This run uses the ASAP7 PDK with modified .lib files. The gates' delay, capacitance and power values were changed, so the results differ from those of the original ASAP7. The other PDK files (.lef, .gds, wire RC) are unchanged.

$ cat src/rtl/deep_loop_seq_engine.sv
// ---------------------------------------------------------------------------
// deep_loop_seq_engine
//
// Multi-cycle reference for the combinational bounded-loop accumulators.
// A start request in IDLE latches the operand and the loop controls. The
// engine then runs one loop iteration per clock on those latched copies.
// The loop exits normally, or through break_at. The final accumulator,
// the exit reason and the exit index are registered, and they are held
// until the next run completes.
//
// Ports
//   clk               rising-edge clock
//   rst               synchronous, active-high reset
//   dlse_start        start request, only looked at in IDLE
//   dlse_data_in      loop operand (DATA_W)
//   dlse_limit        iteration bound; iterations 0..limit-1 (IDX_W)
//   dlse_break_at     index at which the loop breaks (IDX_W)
//   dlse_continue_at  index at which the loop adds limit and skips (IDX_W)
//   dlse_busy         high in RUN and DONE
//   dlse_done         one-cycle pulse; the result outputs are valid here
//   dlse_sum_out      final accumulator value (DATA_W)
//   dlse_broke        last run left through the break path
//   dlse_last_iter    loop index at exit (IDX_W)
//
// DATA_W must be >= IDX_W because limit is zero-extended into the
// accumulator. IDX_W must be >= 2 because the index's low two bits select
// the operation.
// ---------------------------------------------------------------------------
module deep_loop_seq_engine #(
    parameter int DATA_W = 8,
    parameter int IDX_W  = 4
) (
    input  logic              clk,
    input  logic              rst,
    input  logic              dlse_start,
    input  logic [DATA_W-1:0] dlse_data_in,
    input  logic [IDX_W-1:0]  dlse_limit,
    input  logic [IDX_W-1:0]  dlse_break_at,
    input  logic [IDX_W-1:0]  dlse_continue_at,
    output logic              dlse_busy,
    output logic              dlse_done,
    output logic [DATA_W-1:0] dlse_sum_out,
    output logic              dlse_broke,
    output logic [IDX_W-1:0]  dlse_last_iter
);

    typedef enum logic [1:0] {
        S_IDLE = 2'd0,
        S_RUN  = 2'd1,
        S_DONE = 2'd2
    } state_t;

    state_t            state_q, state_d;

    // Operands latched at start; the loop never looks at the live inputs.
    logic [DATA_W-1:0] data_q,  data_d;
    logic [IDX_W-1:0]  limit_q, limit_d;
    logic [IDX_W-1:0]  brk_q,   brk_d;
    logic [IDX_W-1:0]  cont_q,  cont_d;

    // Loop state
    logic [DATA_W-1:0] acc_q,   acc_d;
    logic [IDX_W-1:0]  idx_q,   idx_d;

    // Held result
    logic [DATA_W-1:0] sum_q,   sum_d;
    logic              broke_q, broke_d;
    logic [IDX_W-1:0]  last_q,  last_d;

    // Zero-extended limit, used by the continue path.
    logic [DATA_W-1:0] limit_ext;
    // Result of the index-selected operation for the current iteration.
    logic [DATA_W-1:0] op_res;

    // -----------------------------------------------------------------------
    // State register
    // -----------------------------------------------------------------------
    always_ff @(posedge clk) begin
        if (rst) begin
            state_q <= S_IDLE;
            data_q  <= '0;
            limit_q <= '0;
            brk_q   <= '0;
            cont_q  <= '0;
            acc_q   <= '0;
            idx_q   <= '0;
            sum_q   <= '0;
            broke_q <= 1'b0;
            last_q  <= '0;
        end else begin
            state_q <= state_d;
            data_q  <= data_d;
            limit_q <= limit_d;
            brk_q   <= brk_d;
            cont_q  <= cont_d;
            acc_q   <= acc_d;
            idx_q   <= idx_d;
            sum_q   <= sum_d;
            broke_q <= broke_d;
            last_q  <= last_d;
        end
    end

    // -----------------------------------------------------------------------
    // Per-iteration datapath
    // -----------------------------------------------------------------------
    always_comb begin
        limit_ext              = '0;
        limit_ext[IDX_W-1:0]   = limit_q;

        op_res = acc_q;
        unique case (idx_q[1:0])
            2'b00:   op_res = acc_q + data_q;   // carry discarded
            2'b01:   op_res = acc_q ^ data_q;
            2'b10:   op_res = acc_q & data_q;
            default: op_res = acc_q | data_q;
        endcase
    end

    // -----------------------------------------------------------------------
    // Next-state and loop control
    // -----------------------------------------------------------------------
    always_comb begin
        state_d = state_q;
        data_d  = data_q;
        limit_d = limit_q;
        brk_d   = brk_q;
        cont_d  = cont_q;
        acc_d   = acc_q;
        idx_d   = idx_q;
        sum_d   = sum_q;
        broke_d = broke_q;
        last_d  = last_q;

        unique case (state_q)
            S_IDLE: begin
                if (dlse_start) begin
                    data_d  = dlse_data_in;
                    limit_d = dlse_limit;
                    brk_d   = dlse_break_at;
                    cont_d  = dlse_continue_at;
                    acc_d   = '0;
                    idx_d   = '0;
                    state_d = S_RUN;
                end
            end

            S_RUN: begin
                // The bound test comes first, so a break or continue
                // index >= limit can never be reached. The break test
                // comes before the continue test, so break wins when the
                // two indices are equal.
                if (idx_q >= limit_q) begin
                    sum_d   = acc_q;
                    broke_d = 1'b0;
                    last_d  = idx_q;
                    state_d = S_DONE;
                end else if (idx_q == brk_q) begin
                    acc_d   = acc_q | data_q;
                    sum_d   = acc_q | data_q;
                    broke_d = 1'b1;
                    last_d  = idx_q;
                    state_d = S_DONE;
                end else if (idx_q == cont_q) begin
                    acc_d   = acc_q + limit_ext;
                    idx_d   = idx_q + 1'b1;
                end else begin
                    acc_d   = op_res;
                    // idx_q < limit_q here, so the increment cannot wrap.
                    idx_d   = idx_q + 1'b1;
                end
            end

            S_DONE: begin
                state_d = S_IDLE;
            end

            default: begin
                state_d = S_IDLE;
            end
        endcase
    end

    // -----------------------------------------------------------------------
    // Outputs
    // -----------------------------------------------------------------------
    assign dlse_busy      = (state_q == S_RUN) || (state_q == S_DONE);
    assign dlse_done      = (state_q == S_DONE);
    assign dlse_sum_out   = sum_q;
    assign dlse_broke     = broke_q;
    assign dlse_last_iter = last_q;

endmodule

$ cat config.mk
export PLATFORM = asap7
export DESIGN_NAME = deep_loop_seq_engine
export DESIGN_NICKNAME = d
export VERILOG_FILES = /design/src/rtl/deep_loop_seq_engine.sv
export SDC_FILE = /design/constraint.sdc
export NUM_CORES = 1
export LEC_CHECK = 0
export ABC_AREA = 1
export BUFFER_PORTS_ARGS = -buffer_cell BUFx2_ASAP7_75t_R
export CORE_ASPECT_RATIO = 0.6
export CORE_MARGIN = 0.5
export CORE_UTILIZATION = 35
export CORNER = TC
export DETAILED_ROUTE_END_ITERATION = 10
export HOLD_SLACK_MARGIN = 5.0
export SLEW_MARGIN = 15
export SYNTH_ARGS = -nofsm -noshare
export SYNTH_HDL_FRONTEND = slang
export SYNTH_SLANG_ARGS = --single-unit
export TC_NLDM_LIB_FILES = /design/modified/asap7sc7p5t_AO_RVT_TT_nldm_211120.lib /design/modified/asap7sc7p5t_INVBUF_RVT_TT_nldm_220122.lib /design/modified/asap7sc7p5t_OA_RVT_TT_nldm_211120.lib /design/modified/asap7sc7p5t_SIMPLE_RVT_TT_nldm_211120.lib /design/modified/asap7sc7p5t_SEQ_RVT_TT_nldm_220123.lib
$ cat constraint.sdc
# times in ps, capacitances in fF
create_clock -name clk -period 394 [get_ports clk]
set_input_delay 19.7 -clock clk [delete_from_list [all_inputs] [get_ports clk]]
set_output_delay 19.7 -clock clk [all_outputs]
set_load 2 [all_outputs]
$ cat asap7_excerpts/config.mk
# Excerpt of asap7/config.mk
# A value set with ?= is a default, which the design's own settings replace.
export DONT_USE_CELLS          = *x1p*_ASAP7* *xp*_ASAP7*
export DONT_USE_CELLS          += SDF* ICG*
export PLACE_DENSITY ?= 0.60
export MIN_ROUTING_LAYER       ?= M2
export MIN_CLK_ROUTING_LAYER   ?= M4
export MAX_ROUTING_LAYER       ?= M7
$ cat asap7_excerpts/tech.lef
# Excerpt of asap7/lef/asap7_tech_1x_201209.lef
LAYER M2
  TYPE ROUTING ;
  DIRECTION HORIZONTAL ;
  WIDTH 0.018 ;
  PITCH 0.045 0.036 ;
END M2
LAYER M3
  TYPE ROUTING ;
  DIRECTION VERTICAL ;
  PITCH 0.036 ;
  WIDTH 0.018 ;
END M3
LAYER M4
  TYPE ROUTING ;
  DIRECTION HORIZONTAL ;
  PITCH 0.048 ;
  WIDTH 0.024 ;
END M4
LAYER M5
  TYPE ROUTING ;
  DIRECTION VERTICAL ;
  PITCH 0.048 ;
  WIDTH 0.024 ;
END M5
LAYER M6
  TYPE ROUTING ;
  DIRECTION HORIZONTAL ;
  PITCH 0.064 ;
  WIDTH 0.032 ;
END M6
LAYER M7
  TYPE ROUTING ;
  DIRECTION VERTICAL ;
  PITCH 0.064 ;
  WIDTH 0.032 ;
  TYPE ROUTING ;
  DIRECTION VERTICAL ;
END M7
# Excerpt of asap7/lef/asap7sc7p5t_28_R_1x_220121a.lef
SITE asap7sc7p5t
  CLASS CORE ;
  SIZE 0.054 BY 0.270 ;
END asap7sc7p5t
$ cat asap7_excerpts/setRC.tcl
# Excerpt of asap7/setRC.tcl
# Resistance in kohm and capacitance in fF, per um of wire. Final timing uses extracted values instead.
set_layer_rc -layer M2 -resistance 4.62311E-02 -capacitance 1.84542E-01
set_layer_rc -layer M3 -resistance 3.63251E-02 -capacitance 1.53955E-01
set_layer_rc -layer M4 -resistance 2.03083E-02 -capacitance 1.89434E-01
set_layer_rc -layer M5 -resistance 1.93005E-02 -capacitance 1.71593E-01
set_layer_rc -layer M6 -resistance 1.18619E-02 -capacitance 1.76146E-01
set_layer_rc -layer M7 -resistance 1.25311E-02 -capacitance 1.47030E-01
set_wire_rc -signal -resistance 3.23151E-02 -capacitance 1.73323E-01
set_wire_rc -clock -resistance 5.13971E-02 -capacitance 1.44549E-01
$ cat asap7_excerpts/modified/cells.lib
/* modified .lib: these are not the original PDK's values */
/* An excerpt, not the whole library; the values are the modified ones that the flow read. It holds,
   for a selection of cell families, the type with the most total area after synthesis of run 1.
   Some cells of the worst setup path after synthesis of run 1 are included. Delay tables are given
   for some arcs of that path, cut to the rows and columns near its slews and loads. Of an arc's
   conditions, only those that set its delay on the path are kept. Further tables are examples, with
   their first few index points only. Units and nominal conditions, the same in each file, are given
   once. Everything else is left out. */
/* /design/modified/asap7sc7p5t_AO_RVT_TT_nldm_211120.lib (modified) */
library (asap7sc7p5t_AO_RVT_TT_nldm_211120) {
  delay_model : table_lookup;
  capacitive_load_unit (1,ff);
  leakage_power_unit : "1pW";
  time_unit : "1ps";
  voltage_unit : "1V";
  nom_voltage : 0.7;
  lu_table_template (delay_template_7x7_x1) {
    variable_1 : input_net_transition;
    variable_2 : total_output_net_capacitance;
  }
  cell (AOI21x1_ASAP7_75t_R) {
    area : 0.11664;
    leakage_power () {
      value : 257.727;
    }
    pin (Y) {
      direction : output;
      function : "(!A1 * !B) + (!A2 * !B)";
      timing () {
        related_pin : "A2";
        timing_sense : negative_unate;
        timing_type : combinational;
        cell_rise (delay_template_7x7_x1) {
          index_1 ("10, 20");
          index_2 ("0.36, 0.72");
          values ( \
            "11.1235, 12.6709", \
            "13.5913, 15.3868" \
          );
        }
      }
    }
    pin (A1) {
      direction : input;
      capacitance : 1.11252;
    }
    pin (A2) {
      direction : input;
      capacitance : 0.963289;
    }
    pin (B) {
      direction : input;
      capacitance : 1.13437;
    }
  }
}
/* /design/modified/asap7sc7p5t_INVBUF_RVT_TT_nldm_220122.lib (modified) */
library (asap7sc7p5t_INVBUF_RVT_TT_nldm_211120) {
  lu_table_template (delay_template_7x7_x1) {
    variable_1 : input_net_transition;
    variable_2 : total_output_net_capacitance;
  }
  cell (BUFx2_ASAP7_75t_R) {
    area : 0.0729;
    leakage_power () {
      value : 140.519;
    }
    pin (Y) {
      direction : output;
      function : "A";
      timing () {
        related_pin : "A";
        timing_sense : positive_unate;
        timing_type : combinational;
        cell_rise (delay_template_7x7_x1) {
          index_1 ("20, 40, 80");
          index_2 ("2.88, 5.76");
          values ( \
            "38.7828, 47.9334", \
            "47.1808, 56.4268", \
            "58.5018, 67.8148" \
          );
        }
      }
    }
    pin (A) {
      direction : input;
      capacitance : 0.427423;
    }
  }
  cell (INVx1_ASAP7_75t_R) {
    area : 0.04374;
    leakage_power () {
      value : 82.3657;
    }
    pin (Y) {
      direction : output;
      function : "!A";
      timing () {
        related_pin : "A";
        timing_sense : negative_unate;
        timing_type : combinational;
        cell_fall (delay_template_7x7_x1) {
          index_1 ("20, 40, 80");
          index_2 ("1.44, 2.88, 5.76");
          values ( \
            "12.1706, 16.7455, 25.2043", \
            "16.2186, 22.3707, 31.8946", \
            "21.5833, 30.2089, 42.8997" \
          );
        }
      }
    }
    pin (A) {
      direction : input;
      capacitance : 0.694319;
    }
  }
}
/* /design/modified/asap7sc7p5t_OA_RVT_TT_nldm_211120.lib (modified) */
library (asap7sc7p5t_OA_RVT_TT_nldm_211120) {
  lu_table_template (delay_template_7x7_x1) {
    variable_1 : input_net_transition;
    variable_2 : total_output_net_capacitance;
  }
  power_lut_template (power_template_7x7_x1) {
    variable_1 : input_transition_time;
    variable_2 : total_output_net_capacitance;
  }
  cell (OA21x2_ASAP7_75t_R) {
    area : 0.10206;
    leakage_power () {
      value : 238.281;
    }
    pin (Y) {
      direction : output;
      function : "(A1 * B) + (A2 * B)";
      internal_power () {
        related_pin : "B";
        when : "(!A1 * A2)";
        rise_power (power_template_7x7_x1) {
          index_1 ("5, 10, 20");
          index_2 ("1.44, 2.88, 5.76");
          values ( \
            "0.13044, 0.136744, 0.143139", \
            "0.127659, 0.133773, 0.140332", \
            "0.124517, 0.127347, 0.134471" \
          );
        }
      }
    }
    pin (A1) {
      direction : input;
      capacitance : 0.510309;
    }
    pin (A2) {
      direction : input;
      capacitance : 0.5381;
    }
    pin (B) {
      direction : input;
      capacitance : 0.526842;
    }
  }
  cell (OAI21x1_ASAP7_75t_R) {
    area : 0.11664;
    pin (Y) {
      direction : output;
      function : "(!A1 * !A2) + (!B)";
      timing () {
        related_pin : "A2";
        timing_sense : negative_unate;
        timing_type : combinational;
        cell_fall (delay_template_7x7_x1) {
          index_1 ("5, 10, 20");
          index_2 ("0.72, 1.44, 2.88");
          values ( \
            "7.6202, 9.6263, 13.5901", \
            "8.78436, 10.8076, 14.7927", \
            "10.6743, 12.9582, 17.1383" \
          );
        }
      }
    }
    pin (A1) {
      direction : input;
      capacitance : 1.02341;
    }
    pin (A2) {
      direction : input;
      capacitance : 0.876297;
    }
    pin (B) {
      direction : input;
      capacitance : 1.15063;
    }
  }
}
/* /design/modified/asap7sc7p5t_SIMPLE_RVT_TT_nldm_211120.lib (modified) */
library (asap7sc7p5t_SIMPLE_RVT_TT_nldm_211120) {
  lu_table_template (delay_template_7x7_x1) {
    variable_1 : input_net_transition;
    variable_2 : total_output_net_capacitance;
  }
  power_lut_template (power_template_7x7_x1) {
    variable_1 : input_transition_time;
    variable_2 : total_output_net_capacitance;
  }
  cell (AND2x2_ASAP7_75t_R) {
    area : 0.08748;
    leakage_power () {
      value : 245.649;
    }
    pin (Y) {
      direction : output;
      function : "(A * B)";
      timing () {
        related_pin : "A";
        timing_sense : positive_unate;
        timing_type : combinational;
        cell_rise (delay_template_7x7_x1) {
          index_1 ("5, 10");
          index_2 ("1.44, 2.88");
          values ( \
            "18.8367, 22.3102", \
            "20.0109, 23.4739" \
          );
        }
      }
    }
    pin (A) {
      direction : input;
      capacitance : 0.536492;
    }
    pin (B) {
      direction : input;
      capacitance : 0.584217;
    }
  }
  cell (FAx1_ASAP7_75t_R) {
    area : 0.20412;
    leakage_power () {
      value : 286.455;
    }
    pin (CON) {
      direction : output;
      function : "(!A * !B) + (!A * !CI) + (!B * !CI)";
      timing () {
        related_pin : "B";
        timing_sense : negative_unate;
        timing_type : combinational;
        when : "(!A * CI)";
        cell_rise (delay_template_7x7_x1) {
          index_1 ("10, 20, 40, 80");
          index_2 ("1.44, 2.88");
          values ( \
            "34.8305, 49.1064", \
            "38.8227, 53.107", \
            "46.7361, 61.0224", \
            "60.9824, 77.712" \
          );
        }
      }
    }
    pin (SN) {
      direction : output;
      function : "(A * B * !CI) + (A * !B * CI) + (!A * B * CI) + (!A * !B * !CI)";
    }
    pin (A) {
      direction : input;
      capacitance : 1.73561;
    }
    pin (B) {
      direction : input;
      capacitance : 1.89687;
    }
    pin (CI) {
      direction : input;
      capacitance : 1.41974;
    }
  }
  cell (NAND2x1_ASAP7_75t_R) {
    area : 0.08748;
    leakage_power () {
      value : 198.893;
    }
    pin (Y) {
      direction : output;
      function : "(!A) + (!B)";
      internal_power () {
        related_pin : "B";
        rise_power (power_template_7x7_x1) {
          index_1 ("5, 10");
          index_2 ("0.72, 1.44, 2.88");
          values ( \
            "0.281148, 0.292332, 0.30139", \
            "0.270087, 0.27885, 0.288985" \
          );
        }
      }
    }
    pin (A) {
      direction : input;
      capacitance : 0.930772;
    }
    pin (B) {
      direction : input;
      capacitance : 0.930911;
    }
  }
  cell (NAND3x1_ASAP7_75t_R) {
    area : 0.16038;
    pin (Y) {
      direction : output;
      function : "(!A) + (!B) + (!C)";
      timing () {
        related_pin : "A";
        timing_sense : negative_unate;
        timing_type : combinational;
        cell_rise (delay_template_7x7_x1) {
          index_1 ("20, 40");
          index_2 ("1.44, 2.88");
          values ( \
            "18.2221, 24.1629", \
            "24.3114, 31.588" \
          );
        }
      }
    }
    pin (A) {
      direction : input;
      capacitance : 1.21597;
    }
    pin (B) {
      direction : input;
      capacitance : 1.18471;
    }
    pin (C) {
      direction : input;
      capacitance : 1.13552;
    }
  }
  cell (NOR2x1_ASAP7_75t_R) {
    area : 0.08748;
    leakage_power () {
      value : 141.148;
    }
    pin (Y) {
      direction : output;
      function : "(!A * !B)";
      timing () {
        related_pin : "B";
        timing_sense : negative_unate;
        timing_type : combinational;
        cell_fall (delay_template_7x7_x1) {
          index_1 ("20, 40");
          index_2 ("1.44, 2.88");
          values ( \
            "15.1308, 20.2643", \
            "19.9659, 26.7284" \
          );
        }
      }
    }
    pin (A) {
      direction : input;
      capacitance : 0.921251;
    }
    pin (B) {
      direction : input;
      capacitance : 0.935806;
    }
  }
  cell (OR2x2_ASAP7_75t_R) {
    area : 0.08748;
    leakage_power () {
      value : 309.383;
    }
    pin (Y) {
      direction : output;
      function : "(A) + (B)";
      timing () {
        related_pin : "A";
        timing_sense : positive_unate;
        timing_type : combinational;
        cell_rise (delay_template_7x7_x1) {
          index_1 ("5, 10");
          index_2 ("1.44, 2.88");
          values ( \
            "28.0352, 33.1471", \
            "30.7083, 35.8445" \
          );
        }
      }
    }
    pin (A) {
      direction : input;
      capacitance : 0.521919;
    }
    pin (B) {
      direction : input;
      capacitance : 0.536387;
    }
  }
  cell (XOR2x2_ASAP7_75t_R) {
    area : 0.16038;
    leakage_power () {
      value : 244.081;
    }
    pin (Y) {
      direction : output;
      function : "(A * !B) + (!A * B)";
      timing () {
        related_pin : "A";
        timing_sense : positive_unate;
        timing_type : combinational;
        when : "!B";
        cell_rise (delay_template_7x7_x1) {
          index_1 ("5, 10");
          index_2 ("1.44, 2.88");
          values ( \
            "35.6119, 41.6515", \
            "37.4768, 43.5123" \
          );
        }
      }
    }
    pin (A) {
      direction : input;
      capacitance : 0.865587;
    }
    pin (B) {
      direction : input;
      capacitance : 0.913709;
    }
  }
}
/* /design/modified/asap7sc7p5t_SEQ_RVT_TT_nldm_220123.lib (modified) */
library (asap7sc7p5t_SEQ_RVT_TT_nldm_220123) {
  lu_table_template (delay_template_7x7) {
    variable_1 : input_net_transition;
    variable_2 : total_output_net_capacitance;
  }
  power_lut_template (passive_power_template_7x1) {
    variable_1 : input_transition_time;
  }
  cell (DFFHQNx1_ASAP7_75t_R) {
    area : 0.2916;
    leakage_power () {
      value : 385.958;
    }
    pin (QN) {
      direction : output;
      function : "IQN";
      timing () {
        related_pin : "CLK";
        timing_sense : non_unate;
        timing_type : rising_edge;
        cell_rise (delay_template_7x7) {
          index_1 ("5, 10, 20");
          index_2 ("1.44, 2.88");
          values ( \
            "81.2608, 93.721", \
            "83.9788, 96.4416", \
            "89.0966, 101.558" \
          );
        }
      }
    }
    pin (CLK) {
      direction : input;
      capacitance : 0.465241;
      internal_power () {
        when : "(!D * !QN)";
        fall_power (passive_power_template_7x1) {
          index_1 ("5, 10, 20");
          values ( \
            "0.4935, 0.490548, 0.485475" \
          );
        }
      }
    }
    pin (D) {
      direction : input;
      capacitance : 0.547646;
    }
    ff (IQN,IQNN) {
      clocked_on : "CLK";
      next_state : "!D";
    }
  }
}
Results with the modified .lib:
==> Word-level counts from Yosys, hierarchy flattened <==
Cells that the tools add are included.
{ "word_totals": {"regBits": 47, "inputBits": 23, "output_inout_bits": 15, "elab_cells": 57} }
{ "op_classes": {"eq_ne": 10, "add_sub_neg": 3, "mux": 20, "bitwise": 3, "n_reduce_logical": 10, "n_lt_le_gt_ge": 1} }
{ "op_table": {"columns": ["cell", "n"], "rows": [
  ["8-bit two-way mux", 6],
  ["8-bit case mux with 3 select lines", 1],
  ["4-bit two-way mux", 5],
  ["8-bit case mux with 2 select lines", 1],
  ["8-bit by 4-bit adder with 8-bit output", 1],
  ["8-bit adder", 1],
  ["8-bit AND", 1],
  ["4-bit equality test", 2],
  ["8-bit bitwise OR", 1],
  ["4-bit case mux with 2 select lines", 1],
  ["8-bit bitwise XOR", 1],
  ["2-bit two-way mux", 3],
  ["2-bit inequality test (second input constant)", 3],
  ["2-bit AND reduction", 3],
  ["4-bit by 1-bit adder with 4-bit output (second input constant)", 1],
  ["2-bit by 1-bit equality test with 1-bit output (second input constant)", 2],
  ["2-bit equality test (second input constant)", 2],
  ["4-bit greater-or-equal comparator", 1],
  ["2-bit logical NOT", 2],
  ["2-bit case mux with 2 select lines", 1],
  ["4-bit AND reduction", 1],
  ["2-bit nonzero test", 2],
  ["3-bit inequality test (second input constant)", 1],
  ["3-bit AND reduction", 1],
  ["2 further kinds", 3]
]} }

==> Depth between registers and ports, before layout <==
Gate-level depths: netlist of run 1.
{ "depth": {"depth_word": 6, "depth_mapped": 13} }

==> Worst setup path before layout of run 1 <==
OpenSTA, ideal clock, no wires.
{ "synth_path": {"path_type": "register -> register", "from": "register acc_q[1]", "to": "register acc_q[6]", "setup_slack_ps": -19.6, "t_arrival_ps": 382.7, "period_less_slack_ps": 413.6, "stages_incl_launch_ff": 13, "t_required_ps": 363.1, "path_cell_list": "DFFHQNx1 > BUFx2 > INVx1 > FAx1 > INVx1 > OA21x2 > OAI21x1 > NOR2x1 > NAND3x1 > AOI21x1 > AOI21x1 > OAI21x1 > AOI21x1"} }
{ "synth_via": {"elab_chain_len": 6, "elab_cells_between_ends": 7} }
{ "synth_lines": {"columns": ["item", "line", "rtl"], "rows": [
  ["from (decl)", "62", "logic [DATA_W-1:0] acc_q, acc_d;"],
  ["from (signal assigned)", "85", "acc_q <= '0;"],
  ["from (signal assigned)", "96", "acc_q <= acc_d;"],
  ["8-bit adder", "113", "2'b00: op_res = acc_q + data_q;"],
  ["8-bit case mux with 3 select lines", "112", "unique case (idx_q[1:0])"],
  ["8-bit two-way mux (*)", "164", "end else if (idx_q == cont_q) begin"],
  ["8-bit two-way mux (*)", "158", "end else if (idx_q == brk_q) begin"],
  ["8-bit two-way mux (*)", "153", "if (idx_q >= limit_q) begin"],
  ["8-bit case mux with 2 select lines (*)", "135", "unique case (state_q)"]
]} }
Every way passes the cells marked *; elsewhere a longest branch is shown, timed or not. The select of a mux whose other input is x is not followed.
A chain may end at the register's enable or synchronous reset.

==> Worst setup path in the final report of run 1 <==
{ "layout_path": {"from": "register acc_q[0]", "to": "register acc_q[4]"} }
The elaborated chain is that of the path after synthesis.

==> Cells and area after synthesis of run 1, for the excerpt's cell types <==
{ "synth_cells_by_type": {"columns": ["cell", "n", "area_um2"], "rows": [
  ["DFFHQNx1", 47, 13.705],
  ["NAND2x1", 59, 5.161],
  ["OA21x2", 38, 3.878],
  ["OAI21x1", 32, 3.732],
  ["BUFx2", 42, 3.062],
  ["AOI21x1", 26, 3.033],
  ["NOR2x1", 32, 2.799],
  ["INVx1", 56, 2.449],
  ["XOR2x2", 5, 0.802],
  ["AND2x2", 9, 0.787],
  ["NAND3x1", 4, 0.642],
  ["FAx1", 3, 0.612],
  ["OR2x2", 1, 0.087],
  ["types not in the excerpt (20)", 82, 9.944],
  ["total", 436, 50.695]
]} }

==> Cell delays on the worst setup path before layout of run 1 <==
OpenSTA, ideal clock, no wires.
{ "synth_path_start": {"path_type": "register -> register", "launch_clk_at_ps": 0.0} }
{ "synth_path_arcs": {"columns": ["cell", "pins", "edge_in_out", "input_slew_ps", "load_fF", "arc_delay_ps"], "rows": [
  ["DFFHQNx1", "CLK -> QN", "rise -> rise", 0.0, 2.32, 86.2],
  ["BUFx2", "A -> Y", "rise -> rise", 50.8, 4.29, 54.8],
  ["INVx1", "A -> Y", "rise -> fall", 35.9, 2.79, 20.9],
  ["FAx1", "B -> CON", "fall -> rise", 23.9, 1.81, 44.0],
  ["INVx1", "A -> Y", "rise -> fall", 66.1, 1.96, 22.5],
  ["OA21x2", "A2 -> Y", "fall -> fall", 25.3, 0.88, 27.4],
  ["OAI21x1", "A2 -> Y", "fall -> rise", 9.5, 2.40, 17.4],
  ["NOR2x1", "B -> Y", "rise -> fall", 29.2, 2.66, 22.3],
  ["NAND3x1", "A -> Y", "fall -> rise", 29.7, 2.59, 26.4],
  ["AOI21x1", "A1 -> Y", "rise -> fall", 36.6, 1.13, 18.8],
  ["AOI21x1", "B -> Y", "fall -> rise", 21.8, 0.88, 17.4],
  ["OAI21x1", "A2 -> Y", "rise -> fall", 19.6, 0.96, 11.4],
  ["AOI21x1", "A2 -> Y", "fall -> rise", 15.0, 0.55, 13.2]
]} }
{ "synth_path_end": {"t_arrival_ps": 382.7, "t_required_ps": 363.1, "setup_slack_ps": -19.6} }

Results with the modified .lib:
==> flow_metrics.py, run 1 <==
metrics = {
    "setup_path": {
        "r2r_end": "acc_q[4]$_SDFFE_PP0P_",
        "crit_end": "acc_q[4]$_SDFFE_PP0P_",
        "arrival_ps": 466,
        "timing.critical_path.fanout_max": 5,
        "critPathLaunchType": "flop",
        "r2r.worst_path.cells": 10,
        "critical_path_startpoint": "acc_q[0]$_SDFFE_PP0P_",
        "critPathRequiredTime_ps": 463,
        "worst-r2r-setup-slack_ps": -3,
        "crit_path_end_kind": "flop",
        "worstSetupPathType": "flop to flop",
        "crit-reg2reg-launch": "acc_q[0]$_SDFFE_PP0P_",
    },
    "timing": {
        "timing.clock.skew_ps": 5.70,
        "report.final.slew_viol_count": 0,
        "setup_slack_ps": -2.81,
        "timing.max_slew.rel_slack": 0.592,
        "layout_worst_path_cycle_share": 1.01,
        "maxClockFrequency_ghz": 2.52,
        "report.final.hold_viol_count": 0,
        "min_period_ps": 397,
        "worstMarginPinSlew_ps": 131,
        "rsz0062_at_grt": "true",
        "setup_viol": 3,
    },
    "synthesis": {
        "netlist.top_cell.by_area": "DFFHQNx1",
        "ys.warnings.count": 1,
        "synth.avg_cell_area_um2": 0.116,
        "main_area_contributors_after_synthesis": "DFFHQNx1 27%, NAND2x1 10%, OA21x2 7.7%",
        "cell_area_after_synthesis_um2": 50.7,
        "syn_inst": 436,
        "asyncSetResetFlopFracSynth": 0,
        "seq_total_area_yosys": 0.270,
        "synth.distinct_cells": 33,
        "syn-num-nets": 462,
        "seq_cells_post_synth": 47,
        "netlist.area_leader.share": 0.270,
        "synth-main-ff-cell": "DFFHQNx1",
    },
    "finish": {
        "finish.net_count": 544,
        "layout.cells.most_common": "BUFx2",
        "mostFrequentLayoutCells": "99 x BUFx2, 59 x NAND2x1, 55 x INVx1",
        "antennaDiodeCount": 0,
        "drive_above_1_share": 0.441,
        "postLayoutCoreUtil": 0.416,
        "syn_to_final_growth_pct": 16.5,
    },
    "drt": {
        "routed_wire_length_um": 1020,
        "post_drt_via_cell_ratio": 6.34,
        "post_drt_wl_per_cell_um": 1.74,
        "number_of_remaining_drc_errors": 0,
        "drt_iter0_drc": 68,
        "drt.antenna.violating_nets": 0,
        "via_count": 3724,
        "drt-pass1-iter-count": 2,
    },
    "die": {
        "core_area_um2": 142,
        "core.rowCount": 34,
        "dieArea_um2": 171,
        "die_w_um": 16.5,
        "initial_cell_density_of_the_core": 0.358,
        "die_h_um": 10.3,
        "ios": 38,
    },
    "placed_design": {
        "gpl.final_weighted_congestion": 0.585,
        "place.detailed.hpwl_um": 803,
        "place_worst_setup_slack_ps": 3.15,
        "numPortBuffers": 37,
    },
    "global_route": {
        "grt.overflow.total": 0,
        "grt_start_max_net_pins": 41,
        "grt_pass1_wl_um": 1670,
        "first_global_vias": 3429,
        "global_route.usage.total": 0.0757,
    },
    "clocking": {
        "max-clock-path-buffers": 2,
        "cts.sinks": 47,
        "clk_transition_reported_paths_ps": 42,
        "tritoncts": "built",
        "clk_latency_ps": 91,
        "ctsHtreeMaxLevel": 2,
        "numCtsBuffers": 5,
        "clockRootBuffer": "BUFx4",
    },
    "power_and_ir_drop": {
        "power.density_mw_per_mm2": 9610,
        "power.ir.vdd_worst_mv": 3.49,
        "power.leakage_uw": 0.0801,
    },
    "run": {
        "drv.max_cap_violation_count": 0,
    },
    "run_status": {
        "result_of_the_run": "complete, but fails checks",
        "violations": "setup timing",
    },
    "min_path": {
        "worst_min_delay_path_class": "primary input to flop",
    },
}
[layout make-up]
type | count | area [µm²]
clock buffers | 7 | 0.977
clock inverters | 1 | 0.0583
fillers | 693 | 82.7
inverters | 62 | 2.87
multi-input cells | 278 | 30.0
flip-flops and latches | 47 | 13.7
well taps | 68 | 1.98
repair buffers | 124 | 9.46
[synth_stat cells (all sizes together), types with 2 or more instances]
| cell | number |
|---|---|
| AOI22 | 3 |
| FA | 3 |
| AND3 | 8 |
| NAND2 | 63 |
| AO21 | 12 |
| AND2 | 10 |
| OAI21 | 32 |
| XOR2 | 5 |
| NAND3 | 5 |
| AOI21 | 26 |
| BUF | 49 |
| NOR2 | 36 |
| OA211 | 21 |
| XNOR2 | 6 |
| AO22 | 5 |
| OAI22 | 2 |
| INV | 62 |
| DFFHQN | 47 |
| OA21 | 38 |
[through the flow]
step / power, µW / TNS, ps / hold WS (ps) / cell area (µm²) / cells
after global routing: 590 / -54.7 / 9.75 / 59.0 / 587
after CTS: 568 / -3.37 / 5.64 / 58.9 / 586
after detailed placement: 476 / 0 / 57.6 / 53.1 / 513
after global placement: 475 / 0 / 57.4 / 53.1 / 513
after floorplan: 440 / -4.08 / 59.8 / 50.7 / 436
final: 567 / -5.71 / 9.03 / 59.0 / 587
[metal layers]
layer  GRT usage  vias up  wire (µm)
M2         0.220     2013        529
M6             0        0          0
M3         0.121      160        407
M4        0.0211       14         77
M5       0.00840        0          7
M1             -     1537          -
M7             0        -          0
[kinds of logic after synthesis]
family / Yosys count / share of synthesized area
xor gates and xnor gates: 11 / 0.0354
adders and majority gates: 3 / 0.0121
and+or+nand+nor: 125 / 0.237
buffers and inverters: 111 / 0.139
DFF: 47 / 0.270
AOI/OAI and AO/OA: 139 / 0.306
[worst min-delay path by stage]
stage | from | endpoint | cells after the start
global route | dlse_start | acc_q[0]$_SDFFE_PP0P_ | 6
global placement | dlse_data_in[4] | data_q[4]$_SDFFE_PP0P_ | 2
detailed placement | dlse_break_at[0] | brk_q[0]$_SDFFE_PP0P_ | 2
floorplan | dlse_break_at[0] | brk_q[0]$_SDFFE_PP0P_ | 2
CTS | dlse_start | acc_q[0]$_SDFFE_PP0P_ | 6
finish | dlse_start | acc_q[0]$_SDFFE_PP0P_ | 6
[sequential cells by signal (all words and copies together), names as in the netlist, 4 cells and up]
signal	cells
acc_q	8
data_q	8
dlse_sum_out	8
brk_q	4
cont_q	4
dlse_last_iter	4
idx_q	4
limit_q	4
[critical path, stage by stage, from the launching register on]
cell      delay, ps
DFFHQNx1         98
BUFx3            51
NOR2x1           23
INVx1            22
FAx1             57
AND3x1           39
OAI21x1          15
AO21x1           30
AOI21x1          15
OAI21x1          11
AOI21x1          14
[power breakdown]
group	total (µW)	switching (µW)	internal, µW
logic	306	173	132
registers	178	22.1	156
clock network	83.7	47.0	36.7
[what timing repair did]
item | in CTS | in global routing
gates resized for setup | 1 | 1
pin swaps | 5 | 6
setup buffers | 3 | 1
setup endpoints to repair | 11 | 18
endpoints found under the hold margin | 30 | 0
hold buffers | 62 | 0
(Power assumes the default switching activity.)
==> run 2: changes to the inputs <==
--- a/config.mk
+++ b/config.mk
@@ -7,6 +7,7 @@
 export LEC_CHECK = 0
 export ABC_AREA = 1
 export BUFFER_PORTS_ARGS = -buffer_cell BUFx2_ASAP7_75t_R
+export CAP_MARGIN = 25
 export CORE_ASPECT_RATIO = 0.6
 export CORE_MARGIN = 0.5
 export CORE_UTILIZATION = 35
==> constraint.sdc (replaced) <==
# times in ps, capacitances in fF
create_clock -name clk -period 380 [get_ports clk]
set_input_delay 19 -clock clk [delete_from_list [all_inputs] [get_ports clk]]
set_output_delay 19 -clock clk [all_outputs]
set_load 2 [all_outputs]
Results with the modified .lib:
==> run 2 against run 1 <==
The flow still finishes with violations (setup timing). Die area did not move. Global-route usage grew 0.16 points. Critical path depth is 1 higher. Core utilization up 0.45 points. Via count up 1.5%. Clock skew is essentially flat. Critical endpoint is now acc_q[6]$_SDFFE_PP0P_. Largest cell class unchanged. Highest routed layer unchanged.
==> flow_metrics.py, run 2 (synthesis results as in run 1) <==
metrics = {
    "placed_design": {
        "place.detailed.instances": 523,
        "numPortBuffers": 37,
        "place_worst_setup_slack_ps": -3.09,
        "gpl.final_weighted_congestion": 0.587,
        "place.detailed.hpwl_um": 847,
    },
    "global_route": {
        "global_route.usage.total": 0.0773,
        "grt_start_max_net_pins": 41,
        "grt.overflow.total": 0,
        "grt_pass1_wl_um": 1680,
        "first_global_vias": 3432,
    },
    "setup_path": {
        "critical-path-max-stage-delay_ps": 102,
        "cp_common_cell": "AOI21x1",
        "critPathLaunchType": "flop",
        "arrival_ps": 449,
        "cp_cell_sequence": "BUFx6f, NOR2x2, INVx2, FAx1, AND3x1, NAND2x1, AOI21x1, OAI21x1, AOI21x1, OAI21x1, AOI21x1",
        "timing.critical_path.fanout_max": 4,
        "worstSetupPathType": "flop to flop",
        "critPathRequiredTime_ps": 447,
        "crit_path_end_kind": "flop",
        "cp_slowest_cell": "DFFHQNx1",
    },
    "clocking": {
        "clk_transition_reported_paths_ps": 39,
        "ctsHtreeMaxLevel": 2,
        "numCtsBuffers": 5,
        "max-clock-path-buffers": 2,
        "tritoncts": "built",
        "cts.sinks": 47,
        "clockRootBuffer": "BUFx4",
        "clk_latency_ps": 90,
    },
    "timing": {
        "min_period_ps": 382,
        "timing.clock.skew_ps": 5.73,
        "report.final.slew_viol_count": 0,
        "layout_worst_path_cycle_share": 1.00,
        "maxClockFrequency_ghz": 2.62,
        "setup_viol": 2,
        "rsz0062_at_grt": "true",
        "timing.max_slew.rel_slack": 0.582,
        "worstMarginPinSlew_ps": 134,
        "setup_slack_ps": -1.67,
        "report.final.hold_viol_count": 0,
    },
    "run": {
        "drv.max_cap_violation_count": 0,
    },
    "die": {
        "initial_cell_density_of_the_core": 0.358,
        "die_h_um": 10.3,
        "core_area_um2": 142,
        "core.rowCount": 34,
        "ios": 38,
        "die_w_um": 16.5,
        "dieArea_um2": 171,
    },
    "power_and_ir_drop": {
        "power.leakage_uw": 0.0812,
        "power.density_mw_per_mm2": 9760,
        "power.ir.vdd_worst_mv": 3.55,
    },
    "drt": {
        "wl_m3_um": 416,
        "number_of_remaining_drc_errors": 0,
        "post_drt_via_cell_ratio": 6.35,
        "drt-pass1-iter-count": 3,
        "via_count": 3778,
        "m4RoutedLength_um": 85,
        "drt.antenna.violating_nets": 0,
        "drt_iter0_drc": 62,
        "routed_wire_length_um": 1060,
        "post_drt_wl_per_cell_um": 1.78,
        "drt-m2-wl_um": 552,
    },
    "run_status": {
        "violations": "setup timing",
        "result_of_the_run": "complete, but fails checks",
    },
    "finish": {
        "finish.net_count": 552,
        "syn_to_final_growth_pct": 17.7,
        "layoutNonFillerInstCount": 595,
        "antennaDiodeCount": 0,
        "layout.cells.most_common": "BUFx2",
        "mostFrequentLayoutCells": "99 x BUFx2, 59 x NAND2x1, 54 x INVx1",
        "drive_above_1_share": 0.452,
    },
    "min_path": {
        "worst_min_delay_path_class": "primary input to flop",
    },
}
run 2: timing repair:
item                                    CTS  global route
resized for setup                         3             4
setup buffers                             1             1
pin swaps                                 4             6
endpoints found under the setup margin    3            22
hold buffers                             62             0
hold endpoints to repair                 30             0
run 2: worst paths after layout:
| check | slack, ps | from | depth (start not counted) | end |
|---|---|---|---|---|
| setup / recovery | -2 | acc_q[0]$_SDFFE_PP0P_ | 11 | acc_q[6]$_SDFFE_PP0P_ |
| hold / removal | 11 | dlse_start | 6 | state_q[0]$_SDFFE_PP0P_ |
| setup reg to reg | -2 | acc_q[0]$_SDFFE_PP0P_ | 11 | acc_q[6]$_SDFFE_PP0P_ |
| hold reg to reg | 98 | dlse_last_iter[2]$_SDFFE_PP0P_ | 3 | dlse_last_iter[2]$_SDFFE_PP0P_ |
run 2: area by class of cell:
| class | count | area [µm²] |
|---|---|---|
| Clock buffer | 7 | 0.714 |
| Timing Repair Buffer | 132 | 10.3 |
| Inverter | 62 | 2.89 |
| Sequential cell | 47 | 13.7 |
| Tap cell | 68 | 1.98 |
| Multi-Input combinational cell | 278 | 30.0 |
| Fill cell | 714 | 82.1 |
| Clock inverter | 1 | 0.0583 |
run 2: critical path: cells and delay by family (launching register included):
kind	cells	cell delay (ps)
buf+inv	2	55
fa+ha+maj	1	64
compound gates	5	71
flops	1	102
simple gates	3	66
run 2: power by group:
part	internal [µW]	switching, µW	total (µW)	leakage [µW]
combinational	143	185	328	0.0624
sequential	161	21.8	183	0.0178
clock	26.2	45.2	71.4	0.000943
total	331	252	583	0.0812
run 2: per-layer routing:
layer | track usage | up-vias | share of wire
M7 | 0 | - | 0
M6 | 0 | 0 | 0
M5 | 0.00935 | 0 | 0.0066
M4 | 0.0211 | 12 | 0.080
M3 | 0.121 | 183 | 0.39
M2 | 0.227 | 2031 | 0.52
M1 | - | 1552 | -
run 2: stage by stage:
| step | power (µW) | TNS [ps] | hold slack, ps | instance area, µm² | util |
|---|---|---|---|---|---|
| finish | 583 | -2.03 | 10.6 | 59.7 | 0.421 |
| global route | 605 | -30.7 | 13.7 | 59.7 | 0.421 |
| CTS | 582 | -2.60 | 9.92 | 59.5 | 0.420 |
| detailed placement | 500 | -6.01 | 57.0 | 54.0 | 0.381 |
| global placement | 500 | -1.69 | 56.8 | 54.0 | 0.381 |
| floorplan | 456 | -44.6 | 59.1 | 50.7 | - |
==> run 3: changes to the inputs <==
==> constraint.sdc (replaced) <==
# times in ps, capacitances in fF
create_clock -name clk -period 380 [get_ports clk]
set_input_delay 19 -clock clk [delete_from_list [all_inputs] [get_ports clk]]
set_output_delay 19 -clock clk [all_outputs]
set_load 10 [all_outputs]
Results with the modified .lib:
==> run 3 against run 2 <==
The flow still finishes with violations (setup timing). Sequential share of layout area is 0.056 points lower. Clock power is 0.6% lower. Die area stayed put. Final area is 0.24% higher. Maximum frequency hardly changed. Sequential power hardly changed. Via count is 1.3% higher. Clock skew is 0.53 ps higher. Largest cell class unchanged. Largest power group unchanged.
==> flow_metrics.py, run 3 (synthesis results as in run 1) <==
metrics = {
    "run_status": {
        "result_of_the_run": "complete, but fails checks",
        "violations": "setup timing",
    },
    "die": {
        "ios": 38,
        "dieArea_um2": 171,
        "core.rowCount": 34,
        "core_area_um2": 142,
        "die_h_um": 10.3,
        "initial_cell_density_of_the_core": 0.358,
        "die_w_um": 16.5,
    },
    "power_and_ir_drop": {
        "power.leakage_uw": 0.0815,
        "power.density_mw_per_mm2": 10300,
        "power.ir.vdd_worst_mv": 4.45,
    },
    "drt": {
        "post_drt_via_cell_ratio": 6.42,
        "post_drt_wl_per_cell_um": 1.78,
        "drt-pass1-iter-count": 3,
        "drt_iter0_drc": 82,
        "routed_wire_length_um": 1060,
        "drt-m2-wl_um": 541,
        "m4RoutedLength_um": 95,
        "wl_m3_um": 416,
        "drt.antenna.violating_nets": 0,
        "number_of_remaining_drc_errors": 0,
        "routed.top_layer": "M5",
        "via_count": 3826,
    },
    "global_route": {
        "first_global_vias": 3443,
        "grt_pass1_wl_um": 1680,
        "grt.overflow.total": 0,
        "grt_start_max_net_pins": 41,
        "global_route.usage.total": 0.0774,
    },
    "setup_path": {
        "cp_cell_sequence": "BUFx6f, NOR2x2, INVx2, FAx1, AND3x1, NAND2x1, AOI21x1, OAI21x1, AOI21x1, OAI21x1, AOI21x1",
        "worst-r2r-setup-slack_ps": -2,
        "bufs_and_invs_on_worst_path": 2,
        "critPathRequiredTime_ps": 447,
        "worstSetupPathType": "flop to flop",
        "crit-reg2reg-launch": "acc_q[0]$_SDFFE_PP0P_",
        "critPathTopFamily": "flip-flops",
        "crit_path_end_kind": "flop",
        "r2r_end": "acc_q[6]$_SDFFE_PP0P_",
        "timing.critical_path.fanout_max": 4,
        "critical-path-max-stage-delay_ps": 103,
        "cp_slowest_cell": "DFFHQNx1",
        "critPathLaunchType": "flop",
        "arrival_ps": 449,
        "r2r.worst_path.cells": 11,
        "cp_common_cell": "AOI21x1",
    },
    "clocking": {
        "ctsHtreeMaxLevel": 2,
        "clk_latency_ps": 90,
        "numCtsBuffers": 5,
        "cts.sinks": 47,
        "max-clock-path-buffers": 2,
        "clk_transition_reported_paths_ps": 39,
        "clockRootBuffer": "BUFx4",
        "tritoncts": "built",
    },
    "finish": {
        "syn_to_final_growth_pct": 18.0,
        "finish.net_count": 553,
        "antennaDiodeCount": 0,
        "layout.cells.most_common": "BUFx2",
        "seqCellArea_um2": 13.7,
        "total_area_of_multi_input_combinational_cells_um2": 30.1,
        "n_fill_cell": 716,
        "drive_above_1_share": 0.455,
        "mostFrequentLayoutCells": "99 x BUFx2, 59 x NAND2x1, 54 x INVx1",
        "layoutNonFillerInstCount": 596,
    },
    "timing": {
        "layout_worst_path_cycle_share": 1.01,
        "setup_total_negative_slack_ps": -1.93,
        "timing.clock.skew_ps": 6.26,
        "setup_viol": 1,
        "rsz0062_at_grt": "true",
        "fin_worst_hold_slack_ps": 10.6,
        "maxClockFrequency_ghz": 2.62,
        "min_period_ps": 382,
        "report.final.hold_viol_count": 0,
        "report.final.slew_viol_count": 0,
        "worstMarginPinSlew_ps": 132,
        "setup_slack_ps": -1.93,
        "timing.max_slew.rel_slack": 0.588,
    },
    "run": {
        "drv.max_cap_violation_count": 0,
    },
    "min_path": {
        "worst_min_delay_path_class": "primary input to flop",
        "worst_hold_startpoint": "dlse_start",
        "whs_endpoint": "state_q[0]$_SDFFE_PP0P_",
        "timing.hold.worst_path_depth": 6,
    },
    "placed_design": {
        "numPortBuffers": 37,
        "place.detailed.instances": 523,
        "place.detailed.hpwl_um": 847,
        "gpl.final_weighted_congestion": 0.587,
    },
}
run 3: changes by cell type in the layout (fill, tap and decap cells not counted), sizes merged:
cell / delta
BUF: +1
run 3: cell type report:
class                           count  share of cell area
Multi-Input combinational cell    278               0.503
Timing Repair Buffer              133               0.174
Inverter                           62              0.0482
Tap cell                           68              0.0331
Clock inverter                      1            0.000975
Sequential cell                    47               0.229
Clock buffer                        7              0.0119
run 3: worst max-delay path by stage:
stage,startpoint,end,slack [ps],cells after the start
floorplan,acc_q[1]$_SDFFE_PP0P_,acc_q[6]$_SDFFE_PP0P_,-18,12
global placement,acc_q[0]$_SDFFE_PP0P_,acc_q[6]$_SDFFE_PP0P_,-1,11
detailed placement,acc_q[0]$_SDFFE_PP0P_,acc_q[4]$_SDFFE_PP0P_,-3,10
CTS,acc_q[0]$_SDFFE_PP0P_,acc_q[6]$_SDFFE_PP0P_,-2,11
global route,acc_q[0]$_SDFFE_PP0P_,acc_q[6]$_SDFFE_PP0P_,-8,11
finish,acc_q[0]$_SDFFE_PP0P_,acc_q[6]$_SDFFE_PP0P_,-2,11
run 3: power by group:
group | total [µW] | leakage [µW] | internal, µW | switching (µW)
clock | 71.0 | 0.000943 | 26.2 | 44.8
combinational | 364 | 0.0627 | 144 | 219
sequential | 183 | 0.0178 | 161 | 21.9
total | 618 | 0.0815 | 332 | 286
run 3: what timing repair did:
item,CTS,global route
gates resized for setup,3,5
hold buffers,62,0
pin swaps,4,6
endpoints found under the hold margin,30,0
setup buffers,2,1
endpoints found under the setup margin,4,23
run 3: worst reg2reg max path, stage by stage (launching register included):
cell      delay (ps)
DFFHQNx1         103
BUFx6f            44
NOR2x2            14
INVx2             11
FAx1              63
AND3x1            41
NAND2x1           12
AOI21x1           15
OAI21x1           13
AOI21x1           17
OAI21x1           12
AOI21x1           14
run 3: per-layer routing:
metal	up-vias	GRT usage
M1	1554	-
M2	2055	0.227
M3	203	0.122
M4	14	0.0211
M5	0	0.00935
M6	0	0
M7	-	0
run 3: through the flow:
stage	instance area [µm²]	utilization	total power [µW]	worst slack [ps]
2_1_floorplan	50.7	-	491	-17.9
3_3_place_gp	54.0	0.381	535	-1.05
3_5_place_dp	54.0	0.381	535	-3.09
4_1_cts	59.6	0.420	618	-1.68
5_1_grt	59.8	0.422	641	-8.41
6_report	59.8	0.422	618	-1.93
